==> src/rtl/shift_add_multiplier.sv <==
// Sequential unsigned radix-2 shift-add multiplier: SIZE x SIZE -> 2*SIZE product.
// Latency SIZE+1 edges (1 edge for a zero operand); start is ignored while a multiply is running.

module shift_add_multiplier_ctrl (
  input  logic clk,
  input  logic reset,
  input  logic start,
  input  logic zero_op,
  input  logic last_step,
  output logic load,
  output logic load_zero,
  output logic step,
  output logic finish,
  output logic done
);
  typedef enum logic [1:0] {IDLE, CALC, DONE} state_t;
  state_t state_q, state_d;
  logic accept;

  always_ff @(posedge clk) begin
    if (!reset) state_q <= IDLE;
    else        state_q <= state_d;
  end

  always_comb begin
    state_d   = state_q;
    accept    = 1'b0;
    load      = 1'b0;
    load_zero = 1'b0;
    step      = 1'b0;
    finish    = 1'b0;
    case (state_q)
      IDLE, DONE: begin
        accept = start;
        if (start) begin
          load      = !zero_op;
          load_zero = zero_op;
          state_d   = zero_op ? DONE : CALC;
        end
      end
      CALC: begin
        step = 1'b1;
        if (last_step) begin
          finish  = 1'b1;
          state_d = DONE;
        end
      end
      default: state_d = IDLE;
    endcase
  end

  // done comes straight off the state register, so no input reaches it combinationally
  assign done = (state_q == DONE);
endmodule

module shift_add_multiplier_dp #(
  parameter int SIZE = 32
) (
  input  logic            clk,
  input  logic            reset,
  input  logic [SIZE-1:0] multiplicand,
  input  logic [SIZE-1:0] multiplier,
  input  logic            load,
  input  logic            load_zero,
  input  logic            step,
  input  logic            finish,
  output logic            zero_op,
  output logic            last_step,
  output logic            overflow,
  output logic [SIZE-1:0] product_hi,
  output logic [SIZE-1:0] product_lo
);
  localparam int CW = $clog2(SIZE + 1);

  logic [SIZE-1:0] mcand_q, acc_q, mplier_q;
  logic [CW-1:0]   cnt_q;
  logic [SIZE:0]   sum;
  logic [SIZE-1:0] acc_d, mplier_d;

  assign zero_op   = (multiplicand == '0) || (multiplier == '0);
  assign last_step = (cnt_q == CW'(1));

  // The carry out of the add lands in the accumulator MSB after the shift.
  always_comb begin
    sum      = {1'b0, acc_q} + (mplier_q[0] ? {1'b0, mcand_q} : {(SIZE+1){1'b0}});
    acc_d    = sum[SIZE:1];
    mplier_d = {sum[0], mplier_q[SIZE-1:1]};
  end

  always_ff @(posedge clk) begin
    if (!reset) begin
      mcand_q    <= '0;
      acc_q      <= '0;
      mplier_q   <= '0;
      cnt_q      <= '0;
      overflow   <= 1'b0;
      product_hi <= '0;
      product_lo <= '0;
    end else begin
      if (load) begin
        mcand_q  <= multiplicand;
        mplier_q <= multiplier;
        acc_q    <= '0;
        cnt_q    <= CW'(SIZE);
      end else if (step) begin
        acc_q    <= acc_d;
        mplier_q <= mplier_d;
        cnt_q    <= cnt_q - CW'(1);
      end
      if (load_zero) begin
        product_hi <= '0;
        product_lo <= '0;
        overflow   <= 1'b0;
      end else if (finish) begin
        product_hi <= acc_d;
        product_lo <= mplier_d;
        overflow   <= (acc_d != '0);
      end
    end
  end
endmodule

module shift_add_multiplier #(
  parameter int SIZE = 32
) (
  input  logic            clk,
  input  logic            reset,
  input  logic            start,
  input  logic [SIZE-1:0] multiplicand,
  input  logic [SIZE-1:0] multiplier,
  output logic            done,
  output logic            overflow,
  output logic [SIZE-1:0] product_hi,
  output logic [SIZE-1:0] product_lo
);
  logic zero_op, last_step, load, load_zero, step, finish;

  shift_add_multiplier_ctrl u_ctrl (
    .clk       (clk),
    .reset     (reset),
    .start     (start),
    .zero_op   (zero_op),
    .last_step (last_step),
    .load      (load),
    .load_zero (load_zero),
    .step      (step),
    .finish    (finish),
    .done      (done)
  );

  shift_add_multiplier_dp #(.SIZE(SIZE)) u_dp (
    .clk          (clk),
    .reset        (reset),
    .multiplicand (multiplicand),
    .multiplier   (multiplier),
    .load         (load),
    .load_zero    (load_zero),
    .step         (step),
    .finish       (finish),
    .zero_op      (zero_op),
    .last_step    (last_step),
    .overflow     (overflow),
    .product_hi   (product_hi),
    .product_lo   (product_lo)
  );
endmodule

==> config.mk <==
export PLATFORM = asap7
export DESIGN_NAME = shift_add_multiplier
export DESIGN_NICKNAME = d
export VERILOG_FILES = /design/src/rtl/shift_add_multiplier.sv
export SDC_FILE = /design/constraint.sdc
export NUM_CORES = 1
export LEC_CHECK = 0
export ABC_AREA = 1
export BUFFER_PORTS_ARGS = -buffer_cell BUFx2_ASAP7_75t_R
export CORE_MARGIN = 2
export CORE_UTILIZATION = 65
export CORNER = WC
export CTS_CLUSTER_DIAMETER = 25
export DETAILED_ROUTE_END_ITERATION = 6
export HOLD_SLACK_MARGIN = 3.0
export PLACE_DENSITY = 0.9
export SKIP_CTS_REPAIR_TIMING = 1
export SLEW_MARGIN = 15
export SYNTH_ARGS = -nofsm -noshare
export SYNTH_HDL_FRONTEND = slang
export SYNTH_SLANG_ARGS = --single-unit
export TNS_END_PERCENT = 100
==> constraint.sdc <==
# times in ps, capacitances in fF
create_clock -name clk -period 1193 [get_ports clk]
set_clock_uncertainty 10 [all_clocks]
set_input_delay 238.6 -clock clk [delete_from_list [all_inputs] [get_ports clk]]
set_output_delay 238.6 -clock clk [all_outputs]
set_load 2 [all_outputs]
==> results of run 1 <==
## sequential cells by signal, summed over array words and instances (netlist names)
name             flops
u_dp.cnt_q           6
u_dp.overflow        1
u_dp.mplier_q       32
u_dp.product_lo     32
u_ctrl.state_q       2
u_dp.mcand_q        32
u_dp.product_hi     32
u_dp.acc_q          32
## worst paths after layout
| path | start | endpoint | slack (ps) | depth (start not counted) |
|---|---|---|---|---|
| setup reg to reg | u_dp.mplier_q[0] | u_dp.overflow | 337 | 15 |
| hold reg to reg | u_dp.product_hi[30] | u_dp.product_hi[30] | 74 | 1 |
| hold / removal | u_dp.product_hi[30] | u_dp.product_hi[30] | 74 | 1 |
| setup / recovery | u_dp.mplier_q[0] | u_dp.overflow | 337 | 15 |
## layer usage
metal | up-vias | share of wire [%] | routed length [um] | global-route usage [%]
M7 | - | 0 | 0 | 0
M6 | 0 | 0 | 0 | 0
M5 | 2 | 2.3 | 88 | 2.07
M4 | 109 | 14 | 546 | 4.16
M3 | 941 | 48 | 1880 | 21.8
M2 | 6926 | 36 | 1390 | 24.7
M1 | 5076 | - | - | -
## kinds of logic after synthesis
group                    share of synthesized area (%)
XOR/XNOR                                          3.79
AO/OA/AOI/OAI                                     27.0
flip-flops                                        27.7
adder cells (fa/ha/maj)                          0.263
AND/OR/NAND/NOR                                   30.9
buffers and inverters                             10.3
## where the power goes
part           total (mW)  internal, mW  switching, mW  leakage [nW]
clock network       0.123        0.0565         0.0665           111
registers           0.149         0.141        0.00728           446
logic              0.0638        0.0227         0.0393          1760
total               0.336         0.221          0.113          2320
## worst max-delay path, delay by kind of cell (launching register included)
family	cells	cell delay, ps
flops	1	176
simple gates	6	213
xor+xnor	1	65
buf+inv	3	196
compound gates	5	153
## stage by stage
stage / util [%] / total power, mW / setup WS [ps] / hold WS (ps) / instances
2_1_floorplan: - / 0.208 / 488 / 72.0 / 1508
3_3_place_gp: 69.4 / 0.216 / 332 / 74.9 / 1698
3_5_place_dp: 69.4 / 0.217 / 319 / 74.5 / 1698
4_1_cts: 72.3 / 0.336 / 351 / 75.8 / 1730
5_1_grt: 72.3 / 0.344 / 311 / 79.4 / 1730
6_report: 72.3 / 0.336 / 337 / 74.3 / 1730
## area by class of cell
cell class | instances | area [sq um] | area share, %
clock buffer | 17 | 3.37 | 1.74
clock inverter | 15 | 4.39 | 2.27
inverter | 262 | 11.7 | 6.07
multi-input combinational | 1001 | 110 | 57.0
sequential | 169 | 49.3 | 25.5
tap | 120 | 3.50 | 1.81
timing repair buffer | 146 | 10.7 | 5.55
## layout by cell type (no fill, tap or decap), types with 2 or more instances in the layout
cell type       n
CKINVDCx5p33    3
AND2x2         39
BUFx10         16
AND4x1          5
NAND2x2        19
OR3x1          16
AND5x1          4
XOR2x2         40
OR4x1           8
XNOR2x2         2
AOI211x1       82
NOR3x1         18
NAND2x1       137
BUFx3           5
CKINVDCx8       4
CKINVDCx10      3
OA21x2         23
INVx3           2
BUFx2         141
NOR2x2         15
OAI21x1        88
INVx1         248
AOI21x1       143
AND3x1        144
INVx2          11
AO21x1         46
NOR2x1        149
INVx6           2
OR2x2           2
DFFHQNx1      168
MAJx2           2
NAND3x1        16
==> flow_summary.toml, run 1 <==
[flow_run]
maxCapViolations = 0

[sta]
hold_viol = 0
slew_violations = 0
timing.final.crit_share_pct = 71.8
layout_min_cycle_time_ps = 856
rsz0062_at_grt = "false"
fmax_mhz = 1170
setup_viol = 0
finalSetupTns_ps = 0
max_slew_margin_pct = 15.3
worstMarginPinSlew_ps = 271

[detailed_routing]
ant_nets = 0
vias_per_cell = 7.55
remaining_drc_errors = 0
drt_iter0_drc = 265
via_count = 13100
routed_wl_um = 3900
drtPass1Iterations = 4
wl_per_cell_um = 2.26

[global_routing]
grt-ovfl-total = 0
grt_max_degree = 48
grt_usage_pct = 10.9
grt_pass1_vias = 12000
grt_pass1_wl_um = 6110

[cts]
clk_path_buf_depth = 2
clock-sinks = 169
tritoncts = "done"
cts.clk_slew.worst_paths_ps = 28
clk_latency_ps = 129
root_buffer = "BUFx4"
h-tree-depth = 4
cts-buffers-inserted = 17

[synthesis]
ys.flop_type = "DFFHQNx1"
synth_top_area_share_pct = 27.7
yosysTopAreaCell = "DFFHQNx1"
synth_fp_nets = 1576
syn-instance-count = 1508
async_flop_share_pct = 0
synth_area_sq_um = 178
ys_ff_latch = 169
synth.distinct_cells = 31
synth.avg_cell_area_sq_um = 0.118
synthTopCellsByArea = "DFFHQNx1 (28%), AOI21x1 (9.4%), AOI211x1 (8.1%), NOR2x1 (7.3%), AND3x1 (7.1%)"
synthTopCellsByCount = "INVx1 (252), DFFHQNx1 (169), NOR2x1 (149)"
yosysMostFrequentCell = "INVx1"
synth_seq_area_share_pct = 27.7
yosysWarnings = 1

[power_and_ir_drop]
leakagePower_nw = 2320
ir_drop_v = 0.00100
power_density_nw_per_um2 = 1740

[critical_path]
required_ps = 1286
cp_max_fo = 27
cp-start-kind = "flop"
path_cells = "BUFx2 > NOR2x1 > NAND2x1 > INVx1 > OAI21x1 > OAI21x1 > INVx1 > AOI21x1 > NOR2x1 > OAI21x1 > XOR2x2 > NOR2x1 > NAND2x1 > NOR3x1 > AOI21x1"
setup.worst_path.class = "flop to flop"
critical_path.max_stage_delay_ps = 176
slowest_stage = "DFFHQNx3"
endpoint_kind = "flop"
worstPathArrival_ps = 949

[cells_and_area]
finish.instance_area_sq_um = 193
fin_nets = 1665
diodes = 0
nFillCells = 1259
syn_to_final_growth_pct = 8.63
layout-drive-gt1-share_pct = 20.9

[placed_design]
place_area_sq_um = 185
portBuffers = 132
gp_congestion = 0.607
dp_hpwl_um = 2990

[min_path]
min_path_type = "flop to flop"

[floorplanning]
die_area_sq_um = 422
start_util_pct = 66.6
coreArea_sq_um = 267
rows = 60
ios = 133
die_w_um = 20.5
die_h_um = 20.5

[run_status]
outcome = "finished, final reports clean"
Power figures use the tool's default switching activity.
==> run 2, diff against run 1 <==
--- a/config.mk
+++ b/config.mk
@@ -8,12 +8,12 @@
 export ABC_AREA = 1
 export BUFFER_PORTS_ARGS = -buffer_cell BUFx2_ASAP7_75t_R
 export CORE_MARGIN = 2
-export CORE_UTILIZATION = 65
+export CORE_UTILIZATION = 61
 export CORNER = WC
 export CTS_CLUSTER_DIAMETER = 25
 export DETAILED_ROUTE_END_ITERATION = 6
 export HOLD_SLACK_MARGIN = 3.0
-export PLACE_DENSITY = 0.9
+export PLACE_DENSITY = 0.85
 export SKIP_CTS_REPAIR_TIMING = 1
 export SLEW_MARGIN = 15
 export SYNTH_ARGS = -nofsm -noshare
==> constraint.sdc (replaced) <==
# times in ps, capacitances in fF
create_clock -name clk -period 895 [get_ports clk]
set_clock_uncertainty 10 [all_clocks]
set_input_delay 179 -clock clk [delete_from_list [all_inputs] [get_ports clk]]
set_output_delay 179 -clock clk [all_outputs]
set_load 2 [all_outputs]
==> run 2 against run 1 <==
Compared with the run above:
- utilization shrank 4.6 points
- final cell count grew 0.23%
- register-to-register slack lost 220 ps
- total power is 33% higher
- cell area about the same
- critical path type unchanged
- largest cell class unchanged
- largest power group unchanged
==> flow_summary.toml, run 2 (synthesis results as in run 1) <==
[cells_and_area]
fin_nets = 1665
syn_to_final_growth_pct = 8.61
layout-drive-gt1-share_pct = 20.9
diodes = 0
fin_util_pct = 67.8
layout_commonest_cell = "INVx1"
final_cell_mix = "INVx1 (248), DFFHQNx1 (168), NOR2x1 (149)"
finish.instance_area_sq_um = 193
fin_cells = 1734

[power_and_ir_drop]
leakagePower_nw = 2330
ir_drop_v = 0.00116
power_density_nw_per_um2 = 2320
power_mw = 0.447

[sta]
worst_hold_slack_ps = 70.9
rsz0062_at_grt = "false"
finalSetupTns_ps = 0
fmax_mhz = 1290
fin_ws_ps = 118
hold_viol = 0
worstMarginPinSlew_ps = 245
max_slew_margin_pct = 23.5
slew_violations = 0
setup_viol = 0
layout_min_cycle_time_ps = 777
timing.final.crit_share_pct = 86.8

[global_routing]
grt_pass1_vias = 11900
grt_usage_pct = 10.8
grt_pass1_wl_um = 6140
grt_max_degree = 66
grt-ovfl-total = 0

[floorplanning]
ios = 133
start_util_pct = 62.4
die_area_sq_um = 444
die_h_um = 21.1
coreArea_sq_um = 285
die_w_um = 21.1
rows = 62

[critical_path]
cp-startpoint = "u_dp.mplier_q[0]"
cp-start-kind = "flop"
regToRegEndpoint = "u_dp.overflow"
required_ps = 989
reg2regPathDepth = 15
path_cells = "BUFx3 > NOR3x1 > NOR2x1 > NAND2x1 > NOR2x1 > AND2x2 > NAND2x2 > AOI21x1 > NOR2x1 > NAND2x1 > NAND2x1 > NOR2x1 > NAND2x1 > NOR3x1 > AOI21x1"
worstPathArrival_ps = 871
endpoint_kind = "flop"
cp_max_fo = 22
cp-endpoint = "u_dp.overflow"
critical_path.max_stage_delay_ps = 176
slowest_stage = "DFFHQNx3"
setup.worst_path.class = "flop to flop"
r2r_start = "u_dp.mplier_q[0]"
r2r_slack_ps = 118

[cts]
root_buffer = "BUFx4"
tritoncts = "done"
clk_latency_ps = 130
clk_path_buf_depth = 2
clock-sinks = 169
cts.clk_slew.worst_paths_ps = 35
cts-buffers-inserted = 17
h-tree-depth = 4

[placed_design]
dp_hpwl_um = 3040
place_area_sq_um = 186
gp_congestion = 0.601
portBuffers = 132
dp_slack_ps = 130
dp.cells = 1702

[detailed_routing]
via_count = 13000
remaining_drc_errors = 0
drtPass1Iterations = 4
wl_per_cell_um = 2.28
drt_iter0_drc = 295
ant_nets = 0
vias_per_cell = 7.51
routed_wl_um = 3950

[min_path]
min_path_type = "input port to flop"

[run_status]
outcome = "finished, final reports clean"

[flow_run]
maxCapViolations = 0
[run 2: changes by cell type in the layout (fill, tap and decap cells not counted), sizes merged]
| cell | change |
|---|---|
| CKINVDC | -2 |
| INV | +2 |
[run 2: cell type report]
class | instances | area (sq um)
sequential | 169 | 49.3
fill | 1439 | 91.8
clock buffer | 17 | 3.37
timing repair buffer | 146 | 10.9
clock inverter | 15 | 4.08
multi-input combinational | 1001 | 110
inverter | 262 | 11.7
tap | 124 | 3.62
[run 2: power breakdown]
| part | switching, mW | leakage, nW | internal, mW |
|---|---|---|---|
| sequential | 0.00934 | 446 | 0.188 |
| combinational | 0.0529 | 1770 | 0.0304 |
| clock | 0.0881 | 111 | 0.0752 |
[run 2: worst max-delay path: cells and delay by family, from the launching register on]
family,cells,cell delay [ps]
buffers and inverters,1,91
and+or+nand+nor,12,418
DFF,1,176
AOI/OAI and AO/OA,2,46
[run 2: worst min path at each step]
stage                     slack, ps                   to  cells past startpoint                start
after detailed placement         74       u_dp.acc_q[25]                      1       u_dp.acc_q[25]
after floorplan                  72  u_dp.product_hi[10]                      1  u_dp.product_hi[10]
final                            71    u_dp.mplier_q[27]                      3       multiplier[27]
after CTS                        71    u_dp.mplier_q[19]                      3       multiplier[19]
after global routing             65    u_dp.mplier_q[27]                      3       multiplier[27]
after global placement           75   u_dp.product_hi[6]                      1   u_dp.product_hi[6]
[run 2: per-layer routing]
layer | wire length (um) | vias up | GRT usage [%] | share of wire, %
M7 | 0 | - | 0 | 0
M3 | 1880 | 882 | 21.4 | 48
M6 | 0 | 0 | 0 | 0
M5 | 96 | 0 | 2.09 | 2.4
M1 | - | 5076 | - | -
M4 | 578 | 113 | 4.63 | 15
M2 | 1400 | 6953 | 24.1 | 35
==> run 3, diff against run 2 <==
--- a/config.mk
+++ b/config.mk
@@ -13,7 +13,7 @@
 export CTS_CLUSTER_DIAMETER = 25
 export DETAILED_ROUTE_END_ITERATION = 6
 export HOLD_SLACK_MARGIN = 3.0
-export PLACE_DENSITY = 0.85
+export PLACE_DENSITY = 0.83
 export SKIP_CTS_REPAIR_TIMING = 1
 export SLEW_MARGIN = 15
 export SYNTH_ARGS = -nofsm -noshare
==> run 3 against run 2 <==
Compared with the run above:
- final cell count is 0.12% higher
- wire length is 1.4% higher
- flip-flop and latch count stayed put
- fmax is 1.5% higher
- register-to-register slack better by 11 ps
- sequential share of layout area is 0.18 points lower
- first-iteration DRC count is 14% lower
- non-clock buffer count is 2 higher
- combinational power hardly changed
- critical path depth is 1 higher
==> flow_summary.toml, run 3 (synthesis results as in run 1) <==
[critical_path]
cp-start-kind = "flop"
endpoint_kind = "flop"
r2r_slack_ps = 130
slowest_stage = "DFFHQNx3"
path_cells = "BUFx5 > NOR2x2 > XOR2x2 > INVx2 > NAND2x1 > NOR2x1 > NAND2x1 > NOR2x1 > OAI21x1 > INVx1 > OAI21x1 > NAND2x1 > NOR2x1 > NAND2x1 > NOR3x1 > AOI21x1"
r2r_start = "u_dp.mplier_q[0]"
cpLargestDelayFamily = "simple AND/OR/NAND/NOR gates"
cpMostUsedCell = "NAND2x1"
worstPathArrival_ps = 859
path_buf_inv = 3
reg2regPathDepth = 16
cp-startpoint = "u_dp.mplier_q[0]"
required_ps = 989
regToRegEndpoint = "u_dp.overflow"
critical_path.max_stage_delay_ps = 167
setup.worst_path.class = "flop to flop"
cp_max_fo = 28
cp-endpoint = "u_dp.overflow"
cp.depth = 16

[placed_design]
dp.cells = 1704
gp_congestion = 0.619
dp_hpwl_um = 3080
dp_slack_ps = 143
portBuffers = 132

[cells_and_area]
syn_to_final_growth_pct = 9.36
fin_nets = 1667
layout-drive-gt1-share_pct = 21.0
fin_util_pct = 68.2
fin_cells = 1736
diodes = 0
layout_commonest_cell = "INVx1"
nFillCells = 1430
final_cell_mix = "INVx1 (248), DFFHQNx1 (168), NOR2x1 (149)"

[detailed_routing]
wl_per_cell_um = 2.31
wl_m3_um = 1900
drt_iter0_drc = 254
ant_nets = 0
remaining_drc_errors = 0
via_count = 13000
wl_m2_um = 1410
wl_m4_um = 592
routed_wl_um = 4010
vias_per_cell = 7.49
drtPass1Iterations = 4

[cts]
tritoncts = "done"
cts-buffers-inserted = 17
cts.clk_slew.worst_paths_ps = 35
clk_path_buf_depth = 2
clk_latency_ps = 129
root_buffer = "BUFx4"
h-tree-depth = 4
clock-sinks = 169

[sta]
max_slew_margin_pct = 23.3
fin_ws_ps = 130
slew_violations = 0
worstMarginPinSlew_ps = 245
setup_viol = 0
timing.final.crit_share_pct = 85.5
fmax_mhz = 1310
hold_viol = 0
worst_hold_slack_ps = 70.6
finalSetupTns_ps = 0
rsz0062_at_grt = "false"
layout_min_cycle_time_ps = 765

[power_and_ir_drop]
pwr-share-seq_pct = 43.3
leakagePower_nw = 2340
swShare_pct = 34.5
power_density_nw_per_um2 = 2350
power_frac_comb_pct = 18.6
intPower_mw = 0.297
p_clk_share_pct = 38.1
p_switching_mw = 0.158
ir_drop_v = 0.00127

[floorplanning]
die_area_sq_um = 444
rows = 62
coreArea_sq_um = 285
start_util_pct = 62.4
die_h_um = 21.1
ios = 133
die_w_um = 21.1

[flow_run]
maxCapViolations = 0

[min_path]
min_path_type = "input port to flop"
holdPathStages = 3

[global_routing]
grt_max_degree = 66
grt_usage_pct = 10.9
grt-ovfl-total = 0
grt_pass1_wl_um = 6230
grt_pass1_vias = 12100

[run_status]
outcome = "finished, final reports clean"
run 3: cell types whose count changed in the layout (fill, tap and decap cells not counted):
cell | previous run | this run
CKINVDCx12 | 1 | 4
BUFx3 | 2 | 3
CKINVDCx9p33 | 2 | 3
CKINVDCx8 | 4 | 1
CKINVDCx14 | 0 | 1
INVx5 | 2 | 1
BUFx6f | 2 | 0
INVx6 | 3 | 0
BUFx5 | 1 | 3
CKINVDCx6p67 | 1 | 3
BUFx2 | 141 | 142
run 3: how the worst min path moves through the flow:
stage | startpoint | endpoint | slack, ps
finish | multiplier[26] | u_dp.mplier_q[26] | 71
global route | multiplier[22] | u_dp.mplier_q[22] | 66
CTS | multiplier[26] | u_dp.mplier_q[26] | 69
global placement | u_dp.product_hi[11] | u_dp.product_hi[11] | 75
floorplan | u_dp.product_hi[10] | u_dp.product_hi[10] | 72
detailed placement | u_dp.product_hi[31] | u_dp.product_hi[31] | 74
run 3: routing by layer:
metal	vias to the layer above	global-route usage (%)	part of all wire, %
M7	-	0	0
M6	0	0	0
M4	111	4.84	15
M3	837	21.7	48
M2	6979	24.2	35
M5	2	2.17	2.4
M1	5080	-	-
run 3: cell type report:
class / count / area, sq um / share of cell area [%]
Timing Repair Buffer: 148 / 11.0 / 5.64
Clock inverter: 15 / 5.32 / 2.74
Sequential cell: 169 / 49.3 / 25.4
Clock buffer: 17 / 3.37 / 1.73
Tap cell: 124 / 3.62 / 1.86
Inverter: 262 / 11.7 / 6.03
Multi-Input combinational cell: 1001 / 110 / 56.6
run 3: tightest hold or removal path, stage by stage:
cell	delay (ps)
BUFx2	25
AOI21x1	17
AOI21x1	13
run 3: power groups by stage:
stage | Combinational [mW] | Sequential [mW] | Clock, mW
6_report | 0.0851 | 0.198 | 0.174
5_1_grt | 0.0890 | 0.199 | 0.180
4_1_cts | 0.0850 | 0.198 | 0.174
3_5_place_dp | 0.0845 | 0.204 | 0
3_3_place_gp | 0.0836 | 0.204 | 0
2_1_floorplan | 0.0745 | 0.202 | 0
run 3: per-stage QoR:
step	instance area (sq um)	total power [mW]
5_1_grt	194	0.467
3_3_place_gp	186	0.288
6_report	194	0.457
4_1_cts	194	0.458
2_1_floorplan	178	0.277
3_5_place_dp	186	0.289
